This design was run with modified .lib files in place of the original ASAP7 PDK's. Gate delays, capacitances and power were changed (see the excerpt below), so these are not the results of the original ASAP7. The PDK's .lef, .gds and wire RC files are unchanged.

File: src/rtl/ndma_desc_fetch.sv
// rtl/ndma_desc_fetch.sv - ndma descriptor-chain fetcher: reads 4-word descriptors, programs the ndma config port, waits for tx_done.
// Optional build macro NDMA_DESC_ZERO_SKIP_EN: len==0 descriptors are skipped instead of aborting the chain.
module ndma_desc_fetch #(
    parameter logic [31:0] CfgBase   = 32'h0,
    parameter int          MaxChain  = 256,
    parameter int          TxCntBits = 8
) (
    input  logic        clk_i,
    input  logic        rst_ni,
    input  logic        start_i,
    input  logic [31:0] desc_ptr_i,
    output logic        mem_req_o,
    input  logic        mem_gnt_i,
    output logic [31:0] mem_addr_o,
    input  logic        mem_rvalid_i,
    input  logic [31:0] mem_rdata_i,
    output logic        cfg_req_o,
    output logic        cfg_we_o,
    input  logic        cfg_gnt_i,
    output logic [31:0] cfg_addr_o,
    output logic [31:0] cfg_wdata_o,
    input  logic        cfg_rvalid_i,
    input  logic        tx_done_i,
    output logic        busy_o,
    output logic        chain_done_irq_o,
    output logic        err_o,
    output logic [15:0] desc_count_o
);

    typedef enum logic [2:0] {IDLE, FETCH, FETCH_WAIT, CFG, CFG_WAIT, RUN, ERROR} state_e;

    localparam logic [31:0] LenMask = (TxCntBits >= 32) ? 32'hFFFF_FFFF
                                                        : ((32'd1 << TxCntBits) - 32'd1);

    state_e      state;
    logic [31:0] ptr;
    logic [1:0]  idx;
    logic [31:0] words [4];
    logic        tx_done_q;

    logic        tx_rise;
    logic        last_word;
    logic        len_zero;
    logic        complete;
    logic [31:0] next_ptr;
    logic [15:0] count_inc;
    logic [31:0] cfg_w [4];

    assign tx_rise   = tx_done_i & ~tx_done_q;
    assign last_word = (state == FETCH_WAIT) && mem_rvalid_i && (idx == 2'd3);
    assign len_zero  = (words[2] == 32'd0);
    assign count_inc = desc_count_o + 16'd1;
    // A skipped descriptor completes while its next word is still on the read bus.
    assign next_ptr  = (state == RUN) ? words[3] : mem_rdata_i;

`ifdef NDMA_DESC_ZERO_SKIP_EN
    assign complete = ((state == RUN) && tx_rise) || (last_word && len_zero);
`else
    assign complete = (state == RUN) && tx_rise;
`endif

    always_comb begin
        cfg_w[0] = words[0];
        cfg_w[1] = words[1];
        cfg_w[2] = words[2] & LenMask;
        cfg_w[3] = 32'h1;
    end

    always_ff @(posedge clk_i or negedge rst_ni) begin
        if (!rst_ni) begin
            state            <= IDLE;
            ptr              <= 32'd0;
            idx              <= 2'd0;
            tx_done_q        <= 1'b0;
            mem_req_o        <= 1'b0;
            mem_addr_o       <= 32'd0;
            cfg_req_o        <= 1'b0;
            cfg_we_o         <= 1'b0;
            cfg_addr_o       <= 32'd0;
            cfg_wdata_o      <= 32'd0;
            busy_o           <= 1'b0;
            chain_done_irq_o <= 1'b0;
            err_o            <= 1'b0;
            desc_count_o     <= 16'd0;
            for (int i = 0; i < 4; i++) words[i] <= 32'd0;
        end else begin
            tx_done_q        <= tx_done_i;
            cfg_we_o         <= 1'b1;
            chain_done_irq_o <= 1'b0;
            if (complete) begin
                desc_count_o <= count_inc;
                if (next_ptr == 32'd0) begin
                    chain_done_irq_o <= 1'b1;
                    busy_o           <= 1'b0;
                    state            <= IDLE;
                end else if (count_inc == 16'(MaxChain) || next_ptr[1:0] != 2'b00) begin
                    err_o  <= 1'b1;
                    busy_o <= 1'b0;
                    state  <= ERROR;
                end else begin
                    ptr        <= next_ptr;
                    idx        <= 2'd0;
                    mem_req_o  <= 1'b1;
                    mem_addr_o <= next_ptr;
                    state      <= FETCH;
                end
            end else begin
                case (state)
                    IDLE, ERROR: begin
                        if (start_i) begin
                            desc_count_o <= 16'd0;
                            idx          <= 2'd0;
                            ptr          <= desc_ptr_i;
                            if (desc_ptr_i[1:0] != 2'b00) begin
                                err_o  <= 1'b1;
                                busy_o <= 1'b0;
                                state  <= ERROR;
                            end else begin
                                err_o      <= 1'b0;
                                busy_o     <= 1'b1;
                                mem_req_o  <= 1'b1;
                                mem_addr_o <= desc_ptr_i;
                                state      <= FETCH;
                            end
                        end
                    end
                    FETCH: begin
                        if (mem_gnt_i) begin
                            mem_req_o <= 1'b0;
                            state     <= FETCH_WAIT;
                        end
                    end
                    FETCH_WAIT: begin
                        if (mem_rvalid_i) begin
                            words[idx] <= mem_rdata_i;
                            if (idx != 2'd3) begin
                                idx        <= idx + 2'd1;
                                mem_req_o  <= 1'b1;
                                mem_addr_o <= ptr + {28'd0, idx + 2'd1, 2'b00};
                                state      <= FETCH;
                            end else if (len_zero) begin
                                err_o  <= 1'b1;
                                busy_o <= 1'b0;
                                state  <= ERROR;
                            end else begin
                                idx         <= 2'd0;
                                cfg_req_o   <= 1'b1;
                                cfg_addr_o  <= CfgBase;
                                cfg_wdata_o <= cfg_w[0];
                                state       <= CFG;
                            end
                        end
                    end
                    CFG: begin
                        if (cfg_gnt_i) begin
                            cfg_req_o <= 1'b0;
                            state     <= CFG_WAIT;
                        end
                    end
                    CFG_WAIT: begin
                        if (cfg_rvalid_i) begin
                            if (idx == 2'd3) begin
                                state <= RUN;
                            end else begin
                                idx         <= idx + 2'd1;
                                cfg_req_o   <= 1'b1;
                                cfg_addr_o  <= CfgBase + {28'd0, idx + 2'd1, 2'b00};
                                cfg_wdata_o <= cfg_w[idx + 2'd1];
                                state       <= CFG;
                            end
                        end
                    end
                    RUN: begin
                    end
                    default: begin
                        busy_o <= 1'b0;
                        state  <= IDLE;
                    end
                endcase
            end
        end
    end

endmodule

File: config.mk
export PLATFORM = asap7
export DESIGN_NAME = ndma_desc_fetch
export DESIGN_NICKNAME = d
export VERILOG_FILES = /design/src/rtl/ndma_desc_fetch.sv
export SDC_FILE = /design/constraint.sdc
export NUM_CORES = 1
export LEC_CHECK = 0
export BC_NLDM_LIB_FILES = /design/modified/asap7sc7p5t_AO_RVT_FF_nldm_211120.lib /design/modified/asap7sc7p5t_INVBUF_RVT_FF_nldm_220122.lib /design/modified/asap7sc7p5t_OA_RVT_FF_nldm_211120.lib /design/modified/asap7sc7p5t_SIMPLE_RVT_FF_nldm_211120.lib /design/modified/asap7sc7p5t_SEQ_RVT_FF_nldm_220123.lib
export BUFFER_PORTS_ARGS = -buffer_cell BUFx2_ASAP7_75t_R
export CORE_MARGIN = 1.5
export CORE_UTILIZATION = 59
export CORNER = BC
export DETAILED_ROUTE_END_ITERATION = 8
export GPL_ROUTABILITY_DRIVEN = 0
export HOLD_SLACK_MARGIN = 10.0
export PLACE_DENSITY = 0.88
export SLEW_MARGIN = 20
export SYNTH_ARGS = -nofsm -noshare
export SYNTH_HDL_FRONTEND = slang
export SYNTH_SLANG_ARGS = --single-unit
File: constraint.sdc
# times in ps, capacitances in fF
create_clock -name clk_i -period 300 [get_ports clk_i]
set_clock_uncertainty 5 [all_clocks]
set_input_delay 30 -clock clk_i [delete_from_list [all_inputs] [get_ports clk_i]]
set_output_delay 30 -clock clk_i [all_outputs]
set_load 2 [all_outputs]
File: asap7_excerpts/config.mk
# Some lines of asap7/config.mk
# A value set with ?= is a default, which the design's own settings replace.
export DONT_USE_CELLS          = *x1p*_ASAP7* *xp*_ASAP7*
export DONT_USE_CELLS          += SDF* ICG*
export IO_PLACER_H             ?= M4
export IO_PLACER_V             ?= M5
export PLACE_DENSITY ?= 0.60
export MIN_ROUTING_LAYER       ?= M2
export MIN_CLK_ROUTING_LAYER   ?= M4
export MAX_ROUTING_LAYER       ?= M7
File: asap7_excerpts/tech.lef
# Some lines of asap7/lef/asap7_tech_1x_201209.lef
LAYER M2
  TYPE ROUTING ;
  DIRECTION HORIZONTAL ;
  WIDTH 0.018 ;
  PITCH 0.045 0.036 ;
END M2
LAYER M3
  TYPE ROUTING ;
  DIRECTION VERTICAL ;
  PITCH 0.036 ;
  WIDTH 0.018 ;
END M3
LAYER M4
  TYPE ROUTING ;
  DIRECTION HORIZONTAL ;
  PITCH 0.048 ;
  WIDTH 0.024 ;
END M4
LAYER M5
  TYPE ROUTING ;
  DIRECTION VERTICAL ;
  PITCH 0.048 ;
  WIDTH 0.024 ;
END M5
LAYER M6
  TYPE ROUTING ;
  DIRECTION HORIZONTAL ;
  PITCH 0.064 ;
  WIDTH 0.032 ;
END M6
LAYER M7
  TYPE ROUTING ;
  DIRECTION VERTICAL ;
  PITCH 0.064 ;
  WIDTH 0.032 ;
  TYPE ROUTING ;
  DIRECTION VERTICAL ;
END M7
# Some lines of asap7/lef/asap7sc7p5t_28_R_1x_220121a.lef
SITE asap7sc7p5t
  CLASS CORE ;
  SIZE 0.054 BY 0.270 ;
END asap7sc7p5t
File: asap7_excerpts/setRC.tcl
# Some lines of asap7/setRC.tcl
# kohm/um and fF/um, for estimates until the routed wires are extracted.
set_layer_rc -layer M2 -resistance 4.62311E-02 -capacitance 1.84542E-01
set_layer_rc -layer M3 -resistance 3.63251E-02 -capacitance 1.53955E-01
set_layer_rc -layer M4 -resistance 2.03083E-02 -capacitance 1.89434E-01
set_layer_rc -layer M5 -resistance 1.93005E-02 -capacitance 1.71593E-01
set_layer_rc -layer M6 -resistance 1.18619E-02 -capacitance 1.76146E-01
set_layer_rc -layer M7 -resistance 1.25311E-02 -capacitance 1.47030E-01
set_wire_rc -signal -resistance 3.23151E-02 -capacitance 1.73323E-01
set_wire_rc -clock -resistance 5.13971E-02 -capacitance 1.44549E-01
File: asap7_excerpts/modified/cells.lib
/* modified .lib: these are not the original PDK's values */
/* An excerpt, not the whole library; the values are the modified ones that the flow read. Cells:
   for some kinds of gate, the type with the most total area after synthesis of the first run. Some
   cells of the worst setup path after synthesis of the first run are included. Some of that path's
   arcs have their delay table, with only the index points near the path's slews and loads. Where
   several tables fit an arc's edges, the slowest sets its delay; tables that set no delay on this
   path are left out. The other tables are samples, cut to their first index points. All files have
   the units and conditions of the first. Other cells, attributes and tables are omitted. */
/* /design/modified/asap7sc7p5t_AO_RVT_FF_nldm_211120.lib (modified) */
library (asap7sc7p5t_AO_RVT_FF_nldm_211120) {
  delay_model : table_lookup;
  capacitive_load_unit (1,ff);
  leakage_power_unit : "1pW";
  time_unit : "1ps";
  voltage_unit : "1V";
  nom_voltage : 0.77;
  lu_table_template (delay_template_7x7_x1) {
    variable_1 : input_net_transition;
    variable_2 : total_output_net_capacitance;
  }
  power_lut_template (power_template_7x7_x1) {
    variable_1 : input_transition_time;
    variable_2 : total_output_net_capacitance;
  }
  cell (AO21x1_ASAP7_75t_R) {
    area : 0.08748;
    leakage_power () {
      value : 139.426;
    }
    pin (Y) {
      direction : output;
      function : "(A1 * A2) + (B)";
      internal_power () {
        related_pin : "B";
        when : "(!A1 * !A2)";
        rise_power (power_template_7x7_x1) {
          index_1 ("5, 10, 20");
          index_2 ("0.72, 1.44, 2.88");
          values ( \
            "0.103387, 0.108251, 0.112469", \
            "0.0984231, 0.102425, 0.106791", \
            "0.0955164, 0.0991443, 0.103755" \
          );
        }
      }
    }
    pin (A1) {
      direction : input;
      capacitance : 0.502206;
    }
    pin (A2) {
      direction : input;
      capacitance : 0.51368;
    }
    pin (B) {
      direction : input;
      capacitance : 0.513915;
    }
  }
  cell (AOI221x1_ASAP7_75t_R) {
    area : 0.20412;
    pin (Y) {
      direction : output;
      function : "(!A1 * !B1 * !C) + (!A1 * !B2 * !C) + (!A2 * !B1 * !C) + (!A2 * !B2 * !C)";
      timing () {
        related_pin : "B1";
        timing_sense : negative_unate;
        timing_type : combinational;
        when : "(A1 * !A2 * B2 * !C)";
        cell_fall (delay_template_7x7_x1) {
          index_1 ("5, 10, 20");
          index_2 ("0.72, 1.44, 2.88");
          values ( \
            "10.7642, 13.9441, 20.0931", \
            "12.1675, 15.456, 21.6884", \
            "15.1184, 18.5416, 24.7342" \
          );
        }
      }
    }
    pin (A1) {
      direction : input;
      capacitance : 0.790287;
    }
    pin (A2) {
      direction : input;
      capacitance : 0.753064;
    }
    pin (B1) {
      direction : input;
      capacitance : 0.792227;
    }
    pin (B2) {
      direction : input;
      capacitance : 0.75913;
    }
    pin (C) {
      direction : input;
      capacitance : 0.772206;
    }
  }
}
/* /design/modified/asap7sc7p5t_INVBUF_RVT_FF_nldm_220122.lib (modified) */
library (asap7sc7p5t_INVBUF_RVT_FF_nldm_211120) {
  lu_table_template (delay_template_7x7_x1) {
    variable_1 : input_net_transition;
    variable_2 : total_output_net_capacitance;
  }
  cell (BUFx2_ASAP7_75t_R) {
    area : 0.0729;
    leakage_power () {
      value : 117.421;
    }
    pin (Y) {
      direction : output;
      function : "A";
      timing () {
        related_pin : "A";
        timing_sense : positive_unate;
        timing_type : combinational;
        cell_fall (delay_template_7x7_x1) {
          index_1 ("10, 20");
          index_2 ("5.76, 11.52, 23.04");
          values ( \
            "15.7735, 20.9784, 31.0836", \
            "18.1262, 23.2995, 33.3992" \
          );
        }
      }
    }
    pin (A) {
      direction : input;
      capacitance : 0.496256;
    }
  }
  cell (INVx1_ASAP7_75t_R) {
    area : 0.04374;
    leakage_power () {
      value : 60.0138;
    }
    pin (Y) {
      direction : output;
      function : "!A";
      timing () {
        related_pin : "A";
        timing_sense : negative_unate;
        timing_type : combinational;
        cell_fall (delay_template_7x7_x1) {
          index_1 ("5, 10, 20");
          index_2 ("0.72, 1.44, 2.88, 5.76");
          values ( \
            "4.8813, 6.63394, 10.1185, 17.0552", \
            "6.14685, 8.25418, 11.8245, 18.6936", \
            "7.73906, 10.5666, 14.9333, 22.0992" \
          );
        }
      }
    }
    pin (A) {
      direction : input;
      capacitance : 0.45809;
    }
  }
}
/* /design/modified/asap7sc7p5t_OA_RVT_FF_nldm_211120.lib (modified) */
library (asap7sc7p5t_OA_RVT_FF_nldm_211120) {
  lu_table_template (delay_template_7x7_x1) {
    variable_1 : input_net_transition;
    variable_2 : total_output_net_capacitance;
  }
  cell (OA21x2_ASAP7_75t_R) {
    area : 0.10206;
    leakage_power () {
      value : 188.245;
    }
    pin (Y) {
      direction : output;
      function : "(A1 * B) + (A2 * B)";
      timing () {
        related_pin : "A1";
        timing_sense : positive_unate;
        timing_type : combinational;
        cell_rise (delay_template_7x7_x1) {
          index_1 ("5, 10");
          index_2 ("1.44, 2.88, 5.76");
          values ( \
            "12.1507, 14.1166, 17.4842", \
            "13.286, 15.2525, 18.6174" \
          );
        }
      }
    }
    pin (A1) {
      direction : input;
      capacitance : 0.500869;
    }
    pin (A2) {
      direction : input;
      capacitance : 0.525277;
    }
    pin (B) {
      direction : input;
      capacitance : 0.51542;
    }
  }
}
/* /design/modified/asap7sc7p5t_SIMPLE_RVT_FF_nldm_211120.lib (modified) */
library (asap7sc7p5t_SIMPLE_RVT_FF_nldm_250407) {
  lu_table_template (delay_template_7x7) {
    variable_1 : input_net_transition;
    variable_2 : total_output_net_capacitance;
  }
  power_lut_template (power_template_7x7) {
    variable_1 : input_transition_time;
    variable_2 : total_output_net_capacitance;
  }
  cell (AND4x1_ASAP7_75t_R) {
    area : 0.10206;
    cell_leakage_power : 97.9669;
    leakage_power () {
      value : 97.9669;
    }
    pin (Y) {
      direction : output;
      function : "(A * B * C * D)";
      timing () {
        related_pin : "A";
        timing_sense : positive_unate;
        timing_type : combinational;
        cell_rise (delay_template_7x7) {
          index_1 ("5, 10, 20");
          index_2 ("0.72, 1.44");
          values ( \
            "21.1281, 24.3308", \
            "22.413, 25.6142", \
            "25.2892, 28.4759" \
          );
        }
      }
    }
    pin (A) {
      direction : input;
      capacitance : 0.473465;
    }
    pin (B) {
      direction : input;
      capacitance : 0.441978;
    }
    pin (C) {
      direction : input;
      capacitance : 0.44072;
    }
    pin (D) {
      direction : input;
      capacitance : 0.45364;
    }
  }
  cell (FAx1_ASAP7_75t_R) {
    area : 0.20412;
    cell_leakage_power : 199.239;
    leakage_power () {
      value : 199.239;
    }
    pin (CON) {
      direction : output;
      function : "(!A * !B) + (!A * !CI) + (!B * !CI)";
      timing () {
        related_pin : "B";
        timing_sense : negative_unate;
        timing_type : combinational;
        when : "(!A * CI)";
        cell_rise (delay_template_7x7) {
          index_1 ("10, 20, 40");
          index_2 ("0.72, 1.44");
          values ( \
            "10.6046, 13.1347", \
            "12.5222, 15.0519", \
            "15.9225, 18.9118" \
          );
        }
      }
    }
    pin (SN) {
      direction : output;
      function : "(A * B * !CI) + (A * !B * CI) + (!A * B * CI) + (!A * !B * !CI)";
    }
    pin (A) {
      direction : input;
      capacitance : 1.40986;
    }
    pin (B) {
      direction : input;
      capacitance : 1.54697;
    }
    pin (CI) {
      direction : input;
      capacitance : 1.13939;
    }
  }
  cell (NAND2x1_ASAP7_75t_R) {
    area : 0.08748;
    cell_leakage_power : 94.9296;
    leakage_power () {
      value : 94.9296;
    }
    pin (Y) {
      direction : output;
      function : "(!A) + (!B)";
      timing () {
        related_pin : "A";
        timing_sense : negative_unate;
        timing_type : combinational;
        cell_rise (delay_template_7x7) {
          index_1 ("5, 10, 20");
          index_2 ("0.72, 1.44");
          values ( \
            "5.35091, 6.73247", \
            "6.48185, 7.87166", \
            "8.48307, 10.1367" \
          );
        }
      }
    }
    pin (A) {
      direction : input;
      capacitance : 0.949502;
    }
    pin (B) {
      direction : input;
      capacitance : 0.950884;
    }
  }
  cell (NOR2x1_ASAP7_75t_R) {
    area : 0.08748;
    cell_leakage_power : 98.6267;
    leakage_power () {
      value : 98.6267;
    }
    pin (Y) {
      direction : output;
      function : "(!A * !B)";
      timing () {
        related_pin : "A";
        timing_sense : negative_unate;
        timing_type : combinational;
        cell_rise (delay_template_7x7) {
          index_1 ("5, 10, 20");
          index_2 ("0.72, 1.44, 2.88");
          values ( \
            "7.96274, 10.1797, 14.5158", \
            "9.39302, 11.6807, 16.0385", \
            "11.2357, 13.9633, 18.8055" \
          );
        }
      }
      internal_power () {
        related_pin : "B";
        rise_power (power_template_7x7) {
          index_1 ("5, 10, 20");
          index_2 ("0.72, 1.44");
          values ( \
            "0.530327, 0.542583", \
            "0.516701, 0.526865", \
            "0.514293, 0.51945" \
          );
        }
      }
    }
    pin (A) {
      direction : input;
      capacitance : 0.91513;
    }
    pin (B) {
      direction : input;
      capacitance : 0.92752;
    }
  }
  cell (OR3x1_ASAP7_75t_R) {
    area : 0.08748;
    cell_leakage_power : 104.114;
    leakage_power () {
      value : 104.114;
    }
    pin (Y) {
      direction : output;
      function : "(A) + (B) + (C)";
    }
    pin (A) {
      direction : input;
      capacitance : 0.594862;
    }
    pin (B) {
      direction : input;
      capacitance : 0.558;
    }
    pin (C) {
      direction : input;
      capacitance : 0.588104;
    }
  }
  cell (OR4x1_ASAP7_75t_R) {
    area : 0.10206;
    pin (Y) {
      direction : output;
      function : "(A) + (B) + (C) + (D)";
      timing () {
        related_pin : "A";
        timing_sense : positive_unate;
        timing_type : combinational;
        cell_fall (delay_template_7x7) {
          index_1 ("10, 20");
          index_2 ("2.88, 5.76, 11.52");
          values ( \
            "23.3515, 29.4493, 40.3231", \
            "25.4196, 31.5224, 42.3964" \
          );
        }
      }
    }
    pin (A) {
      direction : input;
      capacitance : 0.597806;
    }
    pin (B) {
      direction : input;
      capacitance : 0.558417;
    }
    pin (C) {
      direction : input;
      capacitance : 0.557224;
    }
    pin (D) {
      direction : input;
      capacitance : 0.573703;
    }
  }
  cell (TIEHIx1_ASAP7_75t_R) {
    area : 0.04374;
    cell_leakage_power : 1.45294;
    leakage_power () {
      value : 1.45294;
    }
    pin (H) {
      direction : output;
      function : "1";
    }
  }
  cell (XNOR2x2_ASAP7_75t_R) {
    area : 0.16038;
    cell_leakage_power : 331.885;
    leakage_power () {
      value : 331.885;
    }
    pin (Y) {
      direction : output;
      function : "(A * B) + (!A * !B)";
    }
    pin (A) {
      direction : input;
      capacitance : 0.790035;
    }
    pin (B) {
      direction : input;
      capacitance : 0.740468;
    }
  }
  cell (XOR2x2_ASAP7_75t_R) {
    area : 0.16038;
    pin (Y) {
      direction : output;
      function : "(A * !B) + (!A * B)";
      timing () {
        related_pin : "B";
        timing_sense : non_unate;
        timing_type : combinational;
        cell_rise (delay_template_7x7) {
          index_1 ("5, 10, 20, 40");
          index_2 ("1.44, 2.88");
          values ( \
            "25.6568, 28.4845", \
            "27.4235, 30.2592", \
            "30.6205, 33.4538", \
            "35.4036, 38.2242" \
          );
        }
      }
    }
    pin (A) {
      direction : input;
      capacitance : 0.726953;
    }
    pin (B) {
      direction : input;
      capacitance : 0.78967;
    }
  }
}
/* /design/modified/asap7sc7p5t_SEQ_RVT_FF_nldm_220123.lib (modified) */
library (asap7sc7p5t_SEQ_RVT_FF_nldm_220123) {
  lu_table_template (delay_template_7x7) {
    variable_1 : input_net_transition;
    variable_2 : total_output_net_capacitance;
  }
  power_lut_template (passive_power_template_7x1) {
    variable_1 : input_transition_time;
  }
  cell (DFFASRHQNx1_ASAP7_75t_R) {
    area : 0.37908;
    leakage_power () {
      value : 299.353;
    }
    pin (QN) {
      direction : output;
      function : "IQN";
      timing () {
        related_pin : "CLK";
        timing_sense : non_unate;
        timing_type : rising_edge;
        cell_rise (delay_template_7x7) {
          index_1 ("5, 10, 20");
          index_2 ("0.72, 1.44, 2.88");
          values ( \
            "25.4913, 27.9283, 31.9507", \
            "26.5367, 28.9807, 33.005", \
            "28.4051, 30.8493, 34.8734" \
          );
        }
      }
    }
    pin (CLK) {
      direction : input;
      capacitance : 0.357238;
      internal_power () {
        when : "(!D * !RESETN * !SETN * !QN)";
        rise_power (passive_power_template_7x1) {
          index_1 ("5, 10, 20");
          values ( \
            "0.24084, 0.237355, 0.23398" \
          );
        }
      }
    }
    pin (D) {
      direction : input;
      capacitance : 0.442635;
    }
    pin (RESETN) {
      direction : input;
      capacitance : 0.570065;
    }
    pin (SETN) {
      direction : input;
      capacitance : 0.826767;
    }
    ff (IQN,IQNN) {
      clear : "!SETN";
      clocked_on : "CLK";
      next_state : "!D";
      preset : "!RESETN";
    }
  }
}
Results with the modified .lib:
======== Use of the excerpt's cells after synthesis of the first run ========
cells by type
  cell type                      count  area (um2)
  DFFASRHQNx1                    254    96.286
  AO21x1                         186    16.271
  NOR2x1                         150    13.122
  OA21x2                         100    10.206
  BUFx2                          115    8.384
  INVx1                          142    6.211
  OR3x1                          68     5.949
  XNOR2x2                        21     3.368
  NAND2x1                        31     2.712
  OR4x1                          23     2.347
  AND4x1                         22     2.245
  XOR2x2                         4      0.642
  AOI221x1                       3      0.612
  FAx1                           1      0.204
  TIEHIx1                        1      0.044
  types not in the excerpt (25)  266    30.647
  all cells                      1,387  199.250

======== Slew, load and delay along the worst setup path after synthesis of the first run ========
No wires, ideal clock.
start of the path
  path kind ............................... reg-to-reg
  clock arrival at the launching flip-flop .. 0.0 ps
arc by arc
  cell type    pins     transitions  input slew (ps)  fanout  output load (fF)  arc delay (ps)  output arrival (ps)
  DFFASRHQNx1  CLK->QN  rise->rise   0.0              1       0.50              23.7            23.7
  BUFx2        A->Y     rise->rise   8.2              9       5.15              14.5            38.2
  XOR2x2       B->Y     rise->rise   13.7             3       1.44              28.6            66.8
  INVx1        A->Y     rise->fall   9.9              1       1.55              8.5             75.3
  FAx1         B->CON   fall->rise   10.5             2       1.25              12.5            87.8
  INVx1        A->Y     rise->fall   19.9             3       1.94              12.0            99.9
  OR5x1        D->Y     fall->fall   14.8             4       2.24              29.8            129.7
  BUFx2        A->Y     fall->fall   14.9             10      6.80              17.9            147.6
  OR4x1        A->Y     fall->fall   14.9             6       3.81              26.3            173.9
  OR4x1        C->Y     fall->fall   19.3             1       0.67              21.1            195.0
  XNOR2x2      B->Y     fall->rise   7.4              1       0.78              21.6            216.5
  AOI221x1     B1->Y    rise->fall   7.6              1       0.88              12.2            228.7
  AOI21x1      A2->Y    fall->rise   21.5             1       0.44              10.3            239.1
at the end point
  arrival time ............................ 239.1 ps
  data required time ...................... 284.6 ps
  path slack .............................. 45.5 ps

Results with the modified .lib:
==> flow_metrics.tcl, run 1 <==
set metrics [dict create \
    status "finished, final reports clean" \
    fp.coreArea_um2 332 \
    drt_iter0_drc 520 \
    initial_utilization 0.600 \
    number_of_inserted_diodes 0 \
    netlist_area_um2 199 \
    placed_cells_incl_taps 1878 \
    cts_post_setup_buffers_inserted 0 \
    final.period_utilization 0.952 \
    post_synthesis_cells 1387 \
    final_nets 2049 \
    multi_input_comb_area_um2 87.8 \
    first_global_vias 14500 \
    numCtsBuffers 28 \
    firstDrtPassIters 4 \
    die_area_um2 457 \
    synth.top_cell.area_share 0.483 \
    layout_setup_ws_ps 14.5 \
    route.detailed.wl_per_inst_um 2.47 \
    globalRoute.totalOverflow 0 \
    critical_path.startpoint_type "register" \
    p_per_area_nw_per_um2 22400 \
    finalNonFillerCells 2132 \
    routed_wirelength_um 5260 \
    post-route-util 0.735 \
    cts_repair_resize_count 0 \
    critical_path_arrival_ps 321 \
    timing.critical_path.fanout_max 10 \
    largest_net_degree_at_the_start_of_global_routing 87 \
    fill_cells 1526 \
    cts.htree.levels 1 \
    power_leakage_nw 193 \
    flow.area_growth_from_synthesis_pct 22.6 \
    routed-via-count 16200 \
    hpwlAfterDp_um 3420 \
    routed_via_density 7.59 \
    timing.max_cap.violations 0 \
    post_cts_hold_buffer_count 198 \
    synth.top_cells.by_area "DFFASRHQNx1_ASAP7_75t_R 48%, AO21x1_ASAP7_75t_R 8.2%, NOR2x1_ASAP7_75t_R 6.6%" \
    regArea_um2 96.3 \
    proportion_of_layout_cells_with_a_drive_suffix_above_1 0.341 \
    p_total_mw 5.46 \
    fmaxAchievable_mhz 3500 \
    crit_path_end_kind "register" \
    cts_buffer_depth 3 \
    post_synth_num_cell_types 40 \
    cts_root_buffer "BUFx4_ASAP7_75t_R" \
    worst-endpoint-required_ps 335 \
    max-slew-margin-rel 0.603 \
    setup_viol 0 \
    clk_latency_ps 55 \
    clk_pin_slew_ps 9 \
    fin_setup_tns_ps 0 \
    report.final.slew_viol_count 0 \
    clock_tree_from_tritoncts "built" \
    clock_sink_count 254 \
    worst-r2r-setup-slack_ps 15 \
    count_of_final_hold_check_violations 0 \
    ioPinCount 190 \
    ant_nets 0 \
    worstSetupPathType "register to register" \
    placement_rows 67 \
    worst_slew_pin_slew_ps 127 \
    ir_drop_v 0.00716 \
    wire_length_of_the_first_global_routing_pass_um 8010 \
    asyncSetResetFlopFracSynth 1.00 \
    synth_seq_cells 254 \
    number_of_remaining_drc_errors 0 \
    die_w_um 21.4 \
    seq_area_frac_synth 0.483 \
    synth.largest_area_cell "DFFASRHQNx1_ASAP7_75t_R" \
    die-height_um 21.4 \
    global_route.usage.total 0.135 \
    synth-main-ff-cell "DFFASRHQNx1_ASAP7_75t_R" \
    pre_cts_ws_ps 29.9 \
    synthesis.area_per_instance_um2 0.144 \
    post-route-min-period_ps 285 \
    synth_warnings 1 \
    hold_class "input port to register" \
    rsz_0062_raised_after_global_routing "false" \
    numPortBuffers 159 \
]
-- flip-flops by register name (all words and copies together), names as in the netlist, 2 cells and up --
signal        cells
cfg_w            72
words            56
cfg_wdata_o      32
mem_addr_o       32
ptr              32
desc_count_o     16
state             3
cfg_addr_o        2
idx               2
-- worst max-delay path, cell delays in order, from the launching register on --
cell and delay [ps]:
DFFASRHQNx1_ASAP7_75t_R 39, XOR2x2_ASAP7_75t_R 34, INVx1_ASAP7_75t_R 9, FAx1_ASAP7_75t_R 16, INVx1_ASAP7_75t_R 14, OR5x1_ASAP7_75t_R 43, OR4x1_ASAP7_75t_R 33, OR4x1_ASAP7_75t_R 22
XNOR2x2_ASAP7_75t_R 22, AOI221x1_ASAP7_75t_R 11, BUFx2_ASAP7_75t_R 13, AOI21x1_ASAP7_75t_R 8
-- worst paths after layout --
check                                 from               to  cells after the start
max                                 idx[0]   mem_addr_o[31]                     11
min                         desc_ptr_i[24]          ptr[24]                      4
max reg2reg                         idx[0]   mem_addr_o[31]                     11
min reg2reg                cfg_wdata_o[19]  cfg_wdata_o[19]                      1
max in group asynchronous           rst_ni   mem_addr_o[18]                      6
min in group asynchronous           rst_ni        cfg_w[85]                      6
-- synth_stat cells (all sizes together) (3+ instances only) --
cell,instances
AND2,11
AND3,19
AND4,22
AND5,9
AO21,190
AO221,15
AO32,3
AOI21,50
AOI211,3
AOI22,4
AOI221,3
BUF,120
DFFASRHQN,254
INV,143
NAND2,31
NOR2,151
OA21,100
OA211,32
OA222,13
OAI21,34
OR2,43
OR3,68
OR4,23
OR5,8
XNOR2,21
XOR2,4
-- cell usage in the layout (no fill, tap or decap), types with 2 or more instances in the layout --
cell type	netlist	routed
OR2x2_ASAP7_75t_R	43	43
AOI221x1_ASAP7_75t_R	3	3
OR4x1_ASAP7_75t_R	23	23
BUFx2_ASAP7_75t_R	115	360
AND3x1_ASAP7_75t_R	19	18
INVx3_ASAP7_75t_R	0	3
AND2x2_ASAP7_75t_R	11	11
AO21x2_ASAP7_75t_R	4	4
XOR2x2_ASAP7_75t_R	4	4
BUFx8_ASAP7_75t_R	0	35
AND4x1_ASAP7_75t_R	22	19
OA222x2_ASAP7_75t_R	13	13
NOR2x1_ASAP7_75t_R	150	150
AOI22x1_ASAP7_75t_R	4	4
OA211x2_ASAP7_75t_R	32	32
AND4x2_ASAP7_75t_R	0	3
AO32x1_ASAP7_75t_R	3	3
OR3x1_ASAP7_75t_R	68	68
INVx1_ASAP7_75t_R	142	147
TIELOx1_ASAP7_75t_R	1	30
OAI22x1_ASAP7_75t_R	2	2
AO21x1_ASAP7_75t_R	186	186
NAND2x1_ASAP7_75t_R	31	31
BUFx3_ASAP7_75t_R	5	31
OA21x2_ASAP7_75t_R	100	100
NOR3x1_ASAP7_75t_R	2	2
DFFASRHQNx1_ASAP7_75t_R	254	254
AO31x2_ASAP7_75t_R	2	2
AOI211x1_ASAP7_75t_R	3	3
AOI21x1_ASAP7_75t_R	50	50
OAI21x1_ASAP7_75t_R	34	34
AND5x1_ASAP7_75t_R	9	9
INVx4_ASAP7_75t_R	0	2
OR5x1_ASAP7_75t_R	8	8
AO221x1_ASAP7_75t_R	15	15
BUFx6f_ASAP7_75t_R	0	8
XNOR2x2_ASAP7_75t_R	21	21
BUFx4_ASAP7_75t_R	0	3
TIEHIx1_ASAP7_75t_R	1	255
-- area by class of cell --
type	instances	area share
sequential	254	0.394
multi-input combinational	868	0.360
timing repair buffer	396	0.122
tie	285	0.0510
clock buffer	41	0.0281
inverter	143	0.0257
tap	134	0.0160
clock inverter	11	0.00382
-- cells by family after synthesis --
group | after synthesis | synth area share
adder cells (fa/ha/maj) | 1 | 0.00102
AND/OR/NAND/NOR | 388 | 0.178
other | 2 | 0.000439
flip-flops | 254 | 0.483
buffers and inverters | 263 | 0.0757
AO/OA/AOI/OAI | 454 | 0.242
XOR/XNOR | 25 | 0.0201
-- per-stage QoR --
step / hold slack [ps] / cell area (µm²)
after global placement: 22.4 / 222
after floorplan: 13.3 / 212
after global routing: 10.1 / 244
after CTS: 10.0 / 244
final: 11.8 / 244
after detailed placement: 22.5 / 222
-- report_power, final --
part           switching (mW)  leakage (nW)  internal, mW  total (mW)
Clock                   0.388          8.94         0.370       0.757
Combinational            1.37           136          1.34        2.71
Sequential              0.442          47.6          1.55        2.00
Total                    2.20           193          3.26        5.46
-- per-layer routing --
metal	up-vias	GRT usage	wire length (µm)
M1	5619	-	-
M3	1690	0.292	2700
M2	8711	0.305	1500
M5	0	0.0251	152
M6	0	0	0
M7	-	0	0
M4	169	0.0368	906
No activity file was read; power rests on OpenSTA's default activity.
==> run 2, diff against run 1 <==
--- a/config.mk
+++ b/config.mk
@@ -7,13 +7,12 @@
 export LEC_CHECK = 0
 export BC_NLDM_LIB_FILES = /design/modified/asap7sc7p5t_AO_RVT_FF_nldm_211120.lib /design/modified/asap7sc7p5t_INVBUF_RVT_FF_nldm_220122.lib /design/modified/asap7sc7p5t_OA_RVT_FF_nldm_211120.lib /design/modified/asap7sc7p5t_SIMPLE_RVT_FF_nldm_211120.lib /design/modified/asap7sc7p5t_SEQ_RVT_FF_nldm_220123.lib
 export BUFFER_PORTS_ARGS = -buffer_cell BUFx2_ASAP7_75t_R
-export CORE_MARGIN = 1.5
 export CORE_UTILIZATION = 59
 export CORNER = BC
 export DETAILED_ROUTE_END_ITERATION = 8
 export GPL_ROUTABILITY_DRIVEN = 0
 export HOLD_SLACK_MARGIN = 10.0
-export PLACE_DENSITY = 0.88
+export PLACE_DENSITY = 0.86
 export SLEW_MARGIN = 20
 export SYNTH_ARGS = -nofsm -noshare
 export SYNTH_HDL_FRONTEND = slang
Results with the modified .lib:
==> run 2 against run 1 <==
Compared with the run above:
- via count shrank 1.0%
- combinational power is essentially flat
- hold slack lost 0.52 ps
- highest routed layer is now M6
- sequential cell count is the same
- final cell count shrank 0.75%
- critical path type unchanged
- global-route usage grew 0.94 points
- cell area shrank 0.60%
- non-clock buffer count shrank 16
- register-to-register slack gained 7 ps
- total power shrank 1.4%
- critical endpoint unchanged
- wire length shrank 3.9%
- sequential power is essentially flat
==> flow_metrics.tcl, run 2 (same netlist as run 1, synthesis figures left out) <==
set metrics [dict create \
    post_cts_hold_buffer_count 178 \
    largest_register_ffs 72 \
    routed_via_density 7.57 \
    ir_drop_v 0.00917 \
    layout.cells.most_common_list "348 x BUFx2_ASAP7_75t_R, 255 x TIEHIx1_ASAP7_75t_R, 254 x DFFASRHQNx1_ASAP7_75t_R" \
    rsz_0062_raised_after_global_routing "false" \
    layout_setup_ws_ps 21.5 \
    cts.htree.levels 1 \
    dr_wl_m3_um 2530 \
    cts_buffer_depth 3 \
    globalRoute.totalOverflow 0 \
    placement_rows 67 \
    clock_tree_from_tritoncts "built" \
    fill_cells 1570 \
    cts_post_setup_buffers_inserted 0 \
    fin_setup_tns_ps 0 \
    status "finished, final reports clean" \
    numCtsBuffers 29 \
    final.period_utilization 0.928 \
    ant_nets 0 \
    cts_repair_resize_count 0 \
    worst-endpoint-required_ps 337 \
    p_per_area_nw_per_um2 22200 \
    wl_m4_um 840 \
    critical_path_arrival_ps 315 \
    timing.max_cap.violations 0 \
    worstSetupPathType "register to register" \
    cts_root_buffer "BUFx4_ASAP7_75t_R" \
    clk_latency_ps 54 \
    global_route.usage.total 0.145 \
    cp_num_buf_inv 3 \
    p_total_mw 5.39 \
    ioPinCount 190 \
    wire_length_of_the_first_global_routing_pass_um 7720 \
    die_w_um 20.4 \
    max-slew-margin-rel 0.569 \
    power_leakage_nw 191 \
    route.detailed.wl_per_inst_um 2.39 \
    number_of_inserted_diodes 0 \
    hpwlAfterDp_um 3300 \
    pre_cts_ws_ps 34.5 \
    critical_path.startpoint_type "register" \
    fp.coreArea_um2 331 \
    post-route-min-period_ps 279 \
    routed_wirelength_um 5050 \
    critPathSlowestCell "DFFASRHQNx1_ASAP7_75t_R" \
    die-height_um 20.4 \
    fmaxAchievable_mhz 3590 \
    initial_utilization 0.602 \
    post-route-util 0.733 \
    worst_slew_pin_slew_ps 138 \
    mostFrequentLayoutCell "BUFx2_ASAP7_75t_R" \
    largest_net_degree_at_the_start_of_global_routing 83 \
    routedLengthm2_um 1480 \
    timing.critical_path.fanout_max 9 \
    report.final.slew_viol_count 0 \
    die_area_um2 415 \
    drt_iter0_drc 562 \
    cp_cell_sequence "XOR2x2 > INVx1 > FAx1 > INVx1 > OR5x1 > OR4x1 > OR4x1 > XNOR2x2 > AOI221x1 > BUFx2 > AOI21x1" \
    crit_path_end_kind "register" \
    routed-via-count 16000 \
    first_global_vias 14500 \
    numPortBuffers 159 \
    setup_viol 0 \
    cp_slowest_stage_delay_ps 40 \
    clock_sink_count 254 \
    number_of_remaining_drc_errors 0 \
    hold_class "input port to register" \
    count_of_final_hold_check_violations 0 \
    flow.area_growth_from_synthesis_pct 21.9 \
    clk_pin_slew_ps 8 \
    firstDrtPassIters 4 \
    final_nets 2034 \
    critPathTopFamily "simple AND/OR/NAND/NOR gates" \
    proportion_of_layout_cells_with_a_drive_suffix_above_1 0.333 \
]
==> run 2: worst paths after layout <==
check	to	slack, ps	depth (start not counted)	from
setup / recovery	mem_addr_o[31]	21	11	idx[0]
hold / removal	words[47]	11	4	mem_rdata_i[15]
setup reg to reg	mem_addr_o[31]	21	11	idx[0]
hold reg to reg	cfg_wdata_o[17]	23	1	cfg_wdata_o[17]
max in group asynchronous	cfg_addr_o[3]	228	5	rst_ni
min in group asynchronous	desc_count_o[7]	15	5	rst_ni
==> run 2: layer usage <==
metal / GRT usage / share of wire
M5: 0.0364 / 0.039
M6: 0 / 0.00059
M3: 0.302 / 0.50
M4: 0.0360 / 0.17
M2: 0.335 / 0.29
M7: 0 / 0
==> run 2: report_power, final <==
part	internal, mW	leakage, nW	switching [mW]	total (mW)
Clock	0.349	8.33	0.372	0.721
Sequential	1.55	47.6	0.430	1.98
Combinational	1.32	135	1.36	2.68
Total	3.22	191	2.16	5.39
==> run 2: worst reg2reg max path, stage delays in order (launching register included) <==
cell	delay [ps]
DFFASRHQNx1_ASAP7_75t_R	40
XOR2x2_ASAP7_75t_R	35
INVx1_ASAP7_75t_R	9
FAx1_ASAP7_75t_R	16
INVx1_ASAP7_75t_R	14
OR5x1_ASAP7_75t_R	35
OR4x1_ASAP7_75t_R	32
OR4x1_ASAP7_75t_R	23
XNOR2x2_ASAP7_75t_R	22
AOI221x1_ASAP7_75t_R	11
BUFx2_ASAP7_75t_R	15
AOI21x1_ASAP7_75t_R	8
==> run 2: stage by stage <==
step / std cells / cell area [µm²] / hold WS, ps
final: 2116 / 243 / 11.3
after detailed placement: 1874 / 221 / 22.6
after floorplan: 1670 / 212 / 13.3
after global routing: 2116 / 243 / 10.1
after CTS: 2104 / 242 / 10.1
after global placement: 1874 / 221 / 22.5
==> run 2: cell type report <==
| class | count | area [µm²] | area share |
|---|---|---|---|
| timing repair buffer | 380 | 28.6 | 0.118 |
| tap | 134 | 3.91 | 0.0161 |
| sequential | 254 | 96.3 | 0.397 |
| multi-input combinational | 868 | 87.8 | 0.362 |
| inverter | 143 | 6.27 | 0.0258 |
| tie | 285 | 12.5 | 0.0513 |
| clock inverter | 13 | 0.933 | 0.00384 |
| clock buffer | 39 | 6.52 | 0.0268 |
==> run 3, diff against run 2 <==
--- a/config.mk
+++ b/config.mk
@@ -6,10 +6,11 @@
 export NUM_CORES = 1
 export LEC_CHECK = 0
 export BC_NLDM_LIB_FILES = /design/modified/asap7sc7p5t_AO_RVT_FF_nldm_211120.lib /design/modified/asap7sc7p5t_INVBUF_RVT_FF_nldm_220122.lib /design/modified/asap7sc7p5t_OA_RVT_FF_nldm_211120.lib /design/modified/asap7sc7p5t_SIMPLE_RVT_FF_nldm_211120.lib /design/modified/asap7sc7p5t_SEQ_RVT_FF_nldm_220123.lib
-export BUFFER_PORTS_ARGS = -buffer_cell BUFx2_ASAP7_75t_R
-export CORE_UTILIZATION = 59
+export CORE_ASPECT_RATIO = 0.6
+export CORE_UTILIZATION = 64
 export CORNER = BC
 export DETAILED_ROUTE_END_ITERATION = 8
+export DONT_BUFFER_PORTS = 1
 export GPL_ROUTABILITY_DRIVEN = 0
 export HOLD_SLACK_MARGIN = 10.0
 export PLACE_DENSITY = 0.86
Results with the modified .lib:
==> run 3 against run 2 <==
Compared with the run above:
- utilization grew 2.0 points
- critical path depth rose by 1
- wire length increased by 0.16%
- largest power group unchanged
- hold slack got worse by 1.7 ps
- register-to-register slack got worse by 17 ps
- largest cell class unchanged
- fmax down 5.9%
==> flow_metrics.tcl, run 3 (same netlist as run 1, synthesis figures left out) <==
set metrics [dict create \
    grt.m4_usage 0.0663 \
    fill_cells 1384 \
    placement_rows 50 \
    critical_path_arrival_ps 325 \
    max-slew-margin-rel 0.0358 \
    grt_busiest_layer "M2" \
    grt.m2_usage 0.384 \
    worstSetupPathType "register to register" \
    ir_drop_v 0.00813 \
    final.period_utilization 0.986 \
    rsz_0062_raised_after_global_routing "false" \
    wire_length_of_the_first_global_routing_pass_um 7610 \
    routed_wirelength_um 5060 \
    power_leakage_nw 183 \
    die_w_um 24.8 \
    worstSetupEndpoint "mem_addr_o[31]" \
    count_of_final_hold_check_violations 0 \
    gr-usage-m3 0.282 \
    cts_root_buffer "BUFx8_ASAP7_75t_R" \
    largest_register_ffs 72 \
    largest_net_degree_at_the_start_of_global_routing 255 \
    mostFrequentLayoutCell "TIEHIx1_ASAP7_75t_R" \
    clk_latency_ps 47 \
    globalRoute.totalOverflow 0 \
    p_total_mw 5.27 \
    global_route.usage.total 0.154 \
    clk_pin_slew_ps 15 \
    setup_viol 0 \
    drt_iter0_drc 595 \
    layout.cells.most_common_list "255 x TIEHIx1_ASAP7_75t_R, 254 x DFFASRHQNx1_ASAP7_75t_R, 214 x BUFx2_ASAP7_75t_R" \
    crit-reg2reg-launch "idx[1]" \
    worst-endpoint-required_ps 329 \
    route.detailed.wl_per_inst_um 2.63 \
    worstRegToRegCells 12 \
    status "finished, final reports clean" \
    critical_path.startpoint_type "register" \
    number_of_remaining_drc_errors 0 \
    die-height_um 15.7 \
    cp_cell_sequence "XOR2x2 > INVx1 > FAx1 > INVx1 > OR5x2 > OR4x1 > OR4x1 > XNOR2x2 > AOI221x1 > BUFx2 > AOI21x1 > BUFx2" \
    routed-via-count 15600 \
    fmaxAchievable_mhz 3380 \
    critPathSlowestCell "OR5x2_ASAP7_75t_R" \
    numCtsBuffers 14 \
    worst_slew_pin_slew_ps 309 \
    timing_startpoint_of_the_critical_path "idx[1]" \
    number_of_inserted_diodes 0 \
    ioPinCount 190 \
    timing.max_cap.violations 0 \
    ant_nets 0 \
    clock_tree_from_tritoncts "built" \
    report.final.slew_viol_count 0 \
    r2r_end "mem_addr_o[31]" \
    routed_via_density 8.10 \
    finalNonFillerCells 1926 \
    cts.htree.levels 1 \
    clock_sink_count 254 \
    flow.area_growth_from_synthesis_pct 16.1 \
    timing.critical_path.fanout_max 11 \
    firstDrtPassIters 4 \
    numPortBuffers 0 \
    cts_buffer_depth 3 \
    initial_utilization 0.649 \
    worst-r2r-setup-slack_ps 4 \
    crit_path_end_kind "register" \
    proportion_of_layout_cells_with_a_drive_suffix_above_1 0.281 \
    p_per_area_nw_per_um2 22800 \
    die_area_um2 388 \
    hold_class "input port to register" \
    cp_slowest_stage_delay_ps 41 \
    fp.coreArea_um2 307 \
    placed_cells_incl_taps 1683 \
    post-route-min-period_ps 296 \
    fin_setup_tns_ps 0 \
    first_global_vias 13700 \
    final_nets 1891 \
    hpwlAfterDp_um 3250 \
]
run 3: cell count changes in the layout (fill, tap and decap cells not counted), moves of 3 or more:
cell                 change
BUFx4_ASAP7_75t_R        -3
BUFx2_ASAP7_75t_R      -134
BUFx8_ASAP7_75t_R       -28
BUFx3_ASAP7_75t_R        +4
BUFx16f_ASAP7_75t_R     +13
INVx1_ASAP7_75t_R        -8
run 3: how the worst min path moves through the flow:
stage,from,to,cells past startpoint
floorplan,rst_ni,busy_o,0
global placement,tx_done_i,tx_done_q,0
detailed placement,tx_done_i,tx_done_q,0
CTS,mem_rdata_i[14],cfg_w[110],4
global route,mem_rdata_i[23],words[23],3
finish,desc_ptr_i[2],mem_addr_o[2],5
run 3: critical path: cells and delay by family (launching register included):
family                     cells  cell delay, ps
and+or+nand+nor                3              96
AOI/OAI and AO/OA              2              19
buffers and inverters          4              49
DFF                            1              39
xor gates and xnor gates       2              54
adders and majority gates      1              14
run 3: per-layer routing:
layer	up-vias	share of wire	wire length, µm
M3	1861	0.45	2260
M2	8244	0.30	1490
M1	5290	-	-
M7	-	0	0
M4	208	0.21	1090
M6	0	0	0
M5	0	0.043	220
run 3: through the flow:
step / cell area [µm²] / setup slack, ps / hold slack (ps) / util
final: 231 / 4.13 / 9.58 / 0.754
after global routing: 231 / 0.174 / 10.2 / 0.754
after CTS: 230 / 3.56 / 10.2 / 0.751
after detailed placement: 209 / 24.5 / 18.8 / 0.681
after global placement: 209 / 27.6 / 18.9 / 0.681
after floorplan: 212 / 45.5 / 13.3 / -
run 3: layout make-up:
class                           count  area [µm²]  share of cell area
Tap cell                          100        2.92              0.0126
Inverter                          143        6.27              0.0271
Clock buffer                       18        4.84              0.0209
Sequential cell                   254        96.3               0.416
Timing Repair Buffer              252        19.7              0.0850
Clock inverter                      6        1.01             0.00435
Tie cell                          285        12.5              0.0539
Multi-Input combinational cell    868        87.9               0.380
run 3: power breakdown:
group          switching [mW]  total [mW]  internal [mW]  leakage (nW)
clock network           0.378       0.665          0.287          7.39
registers               0.438        1.99           1.55          47.6
logic                    1.35        2.61           1.27           128
total                    2.16        5.27           3.11           183
run 3: repair_timing:
item	CTS	global route
setup endpoints to repair	0	2
setup buffers	0	3
hold buffers	212	3
endpoints found under the hold margin	442	42
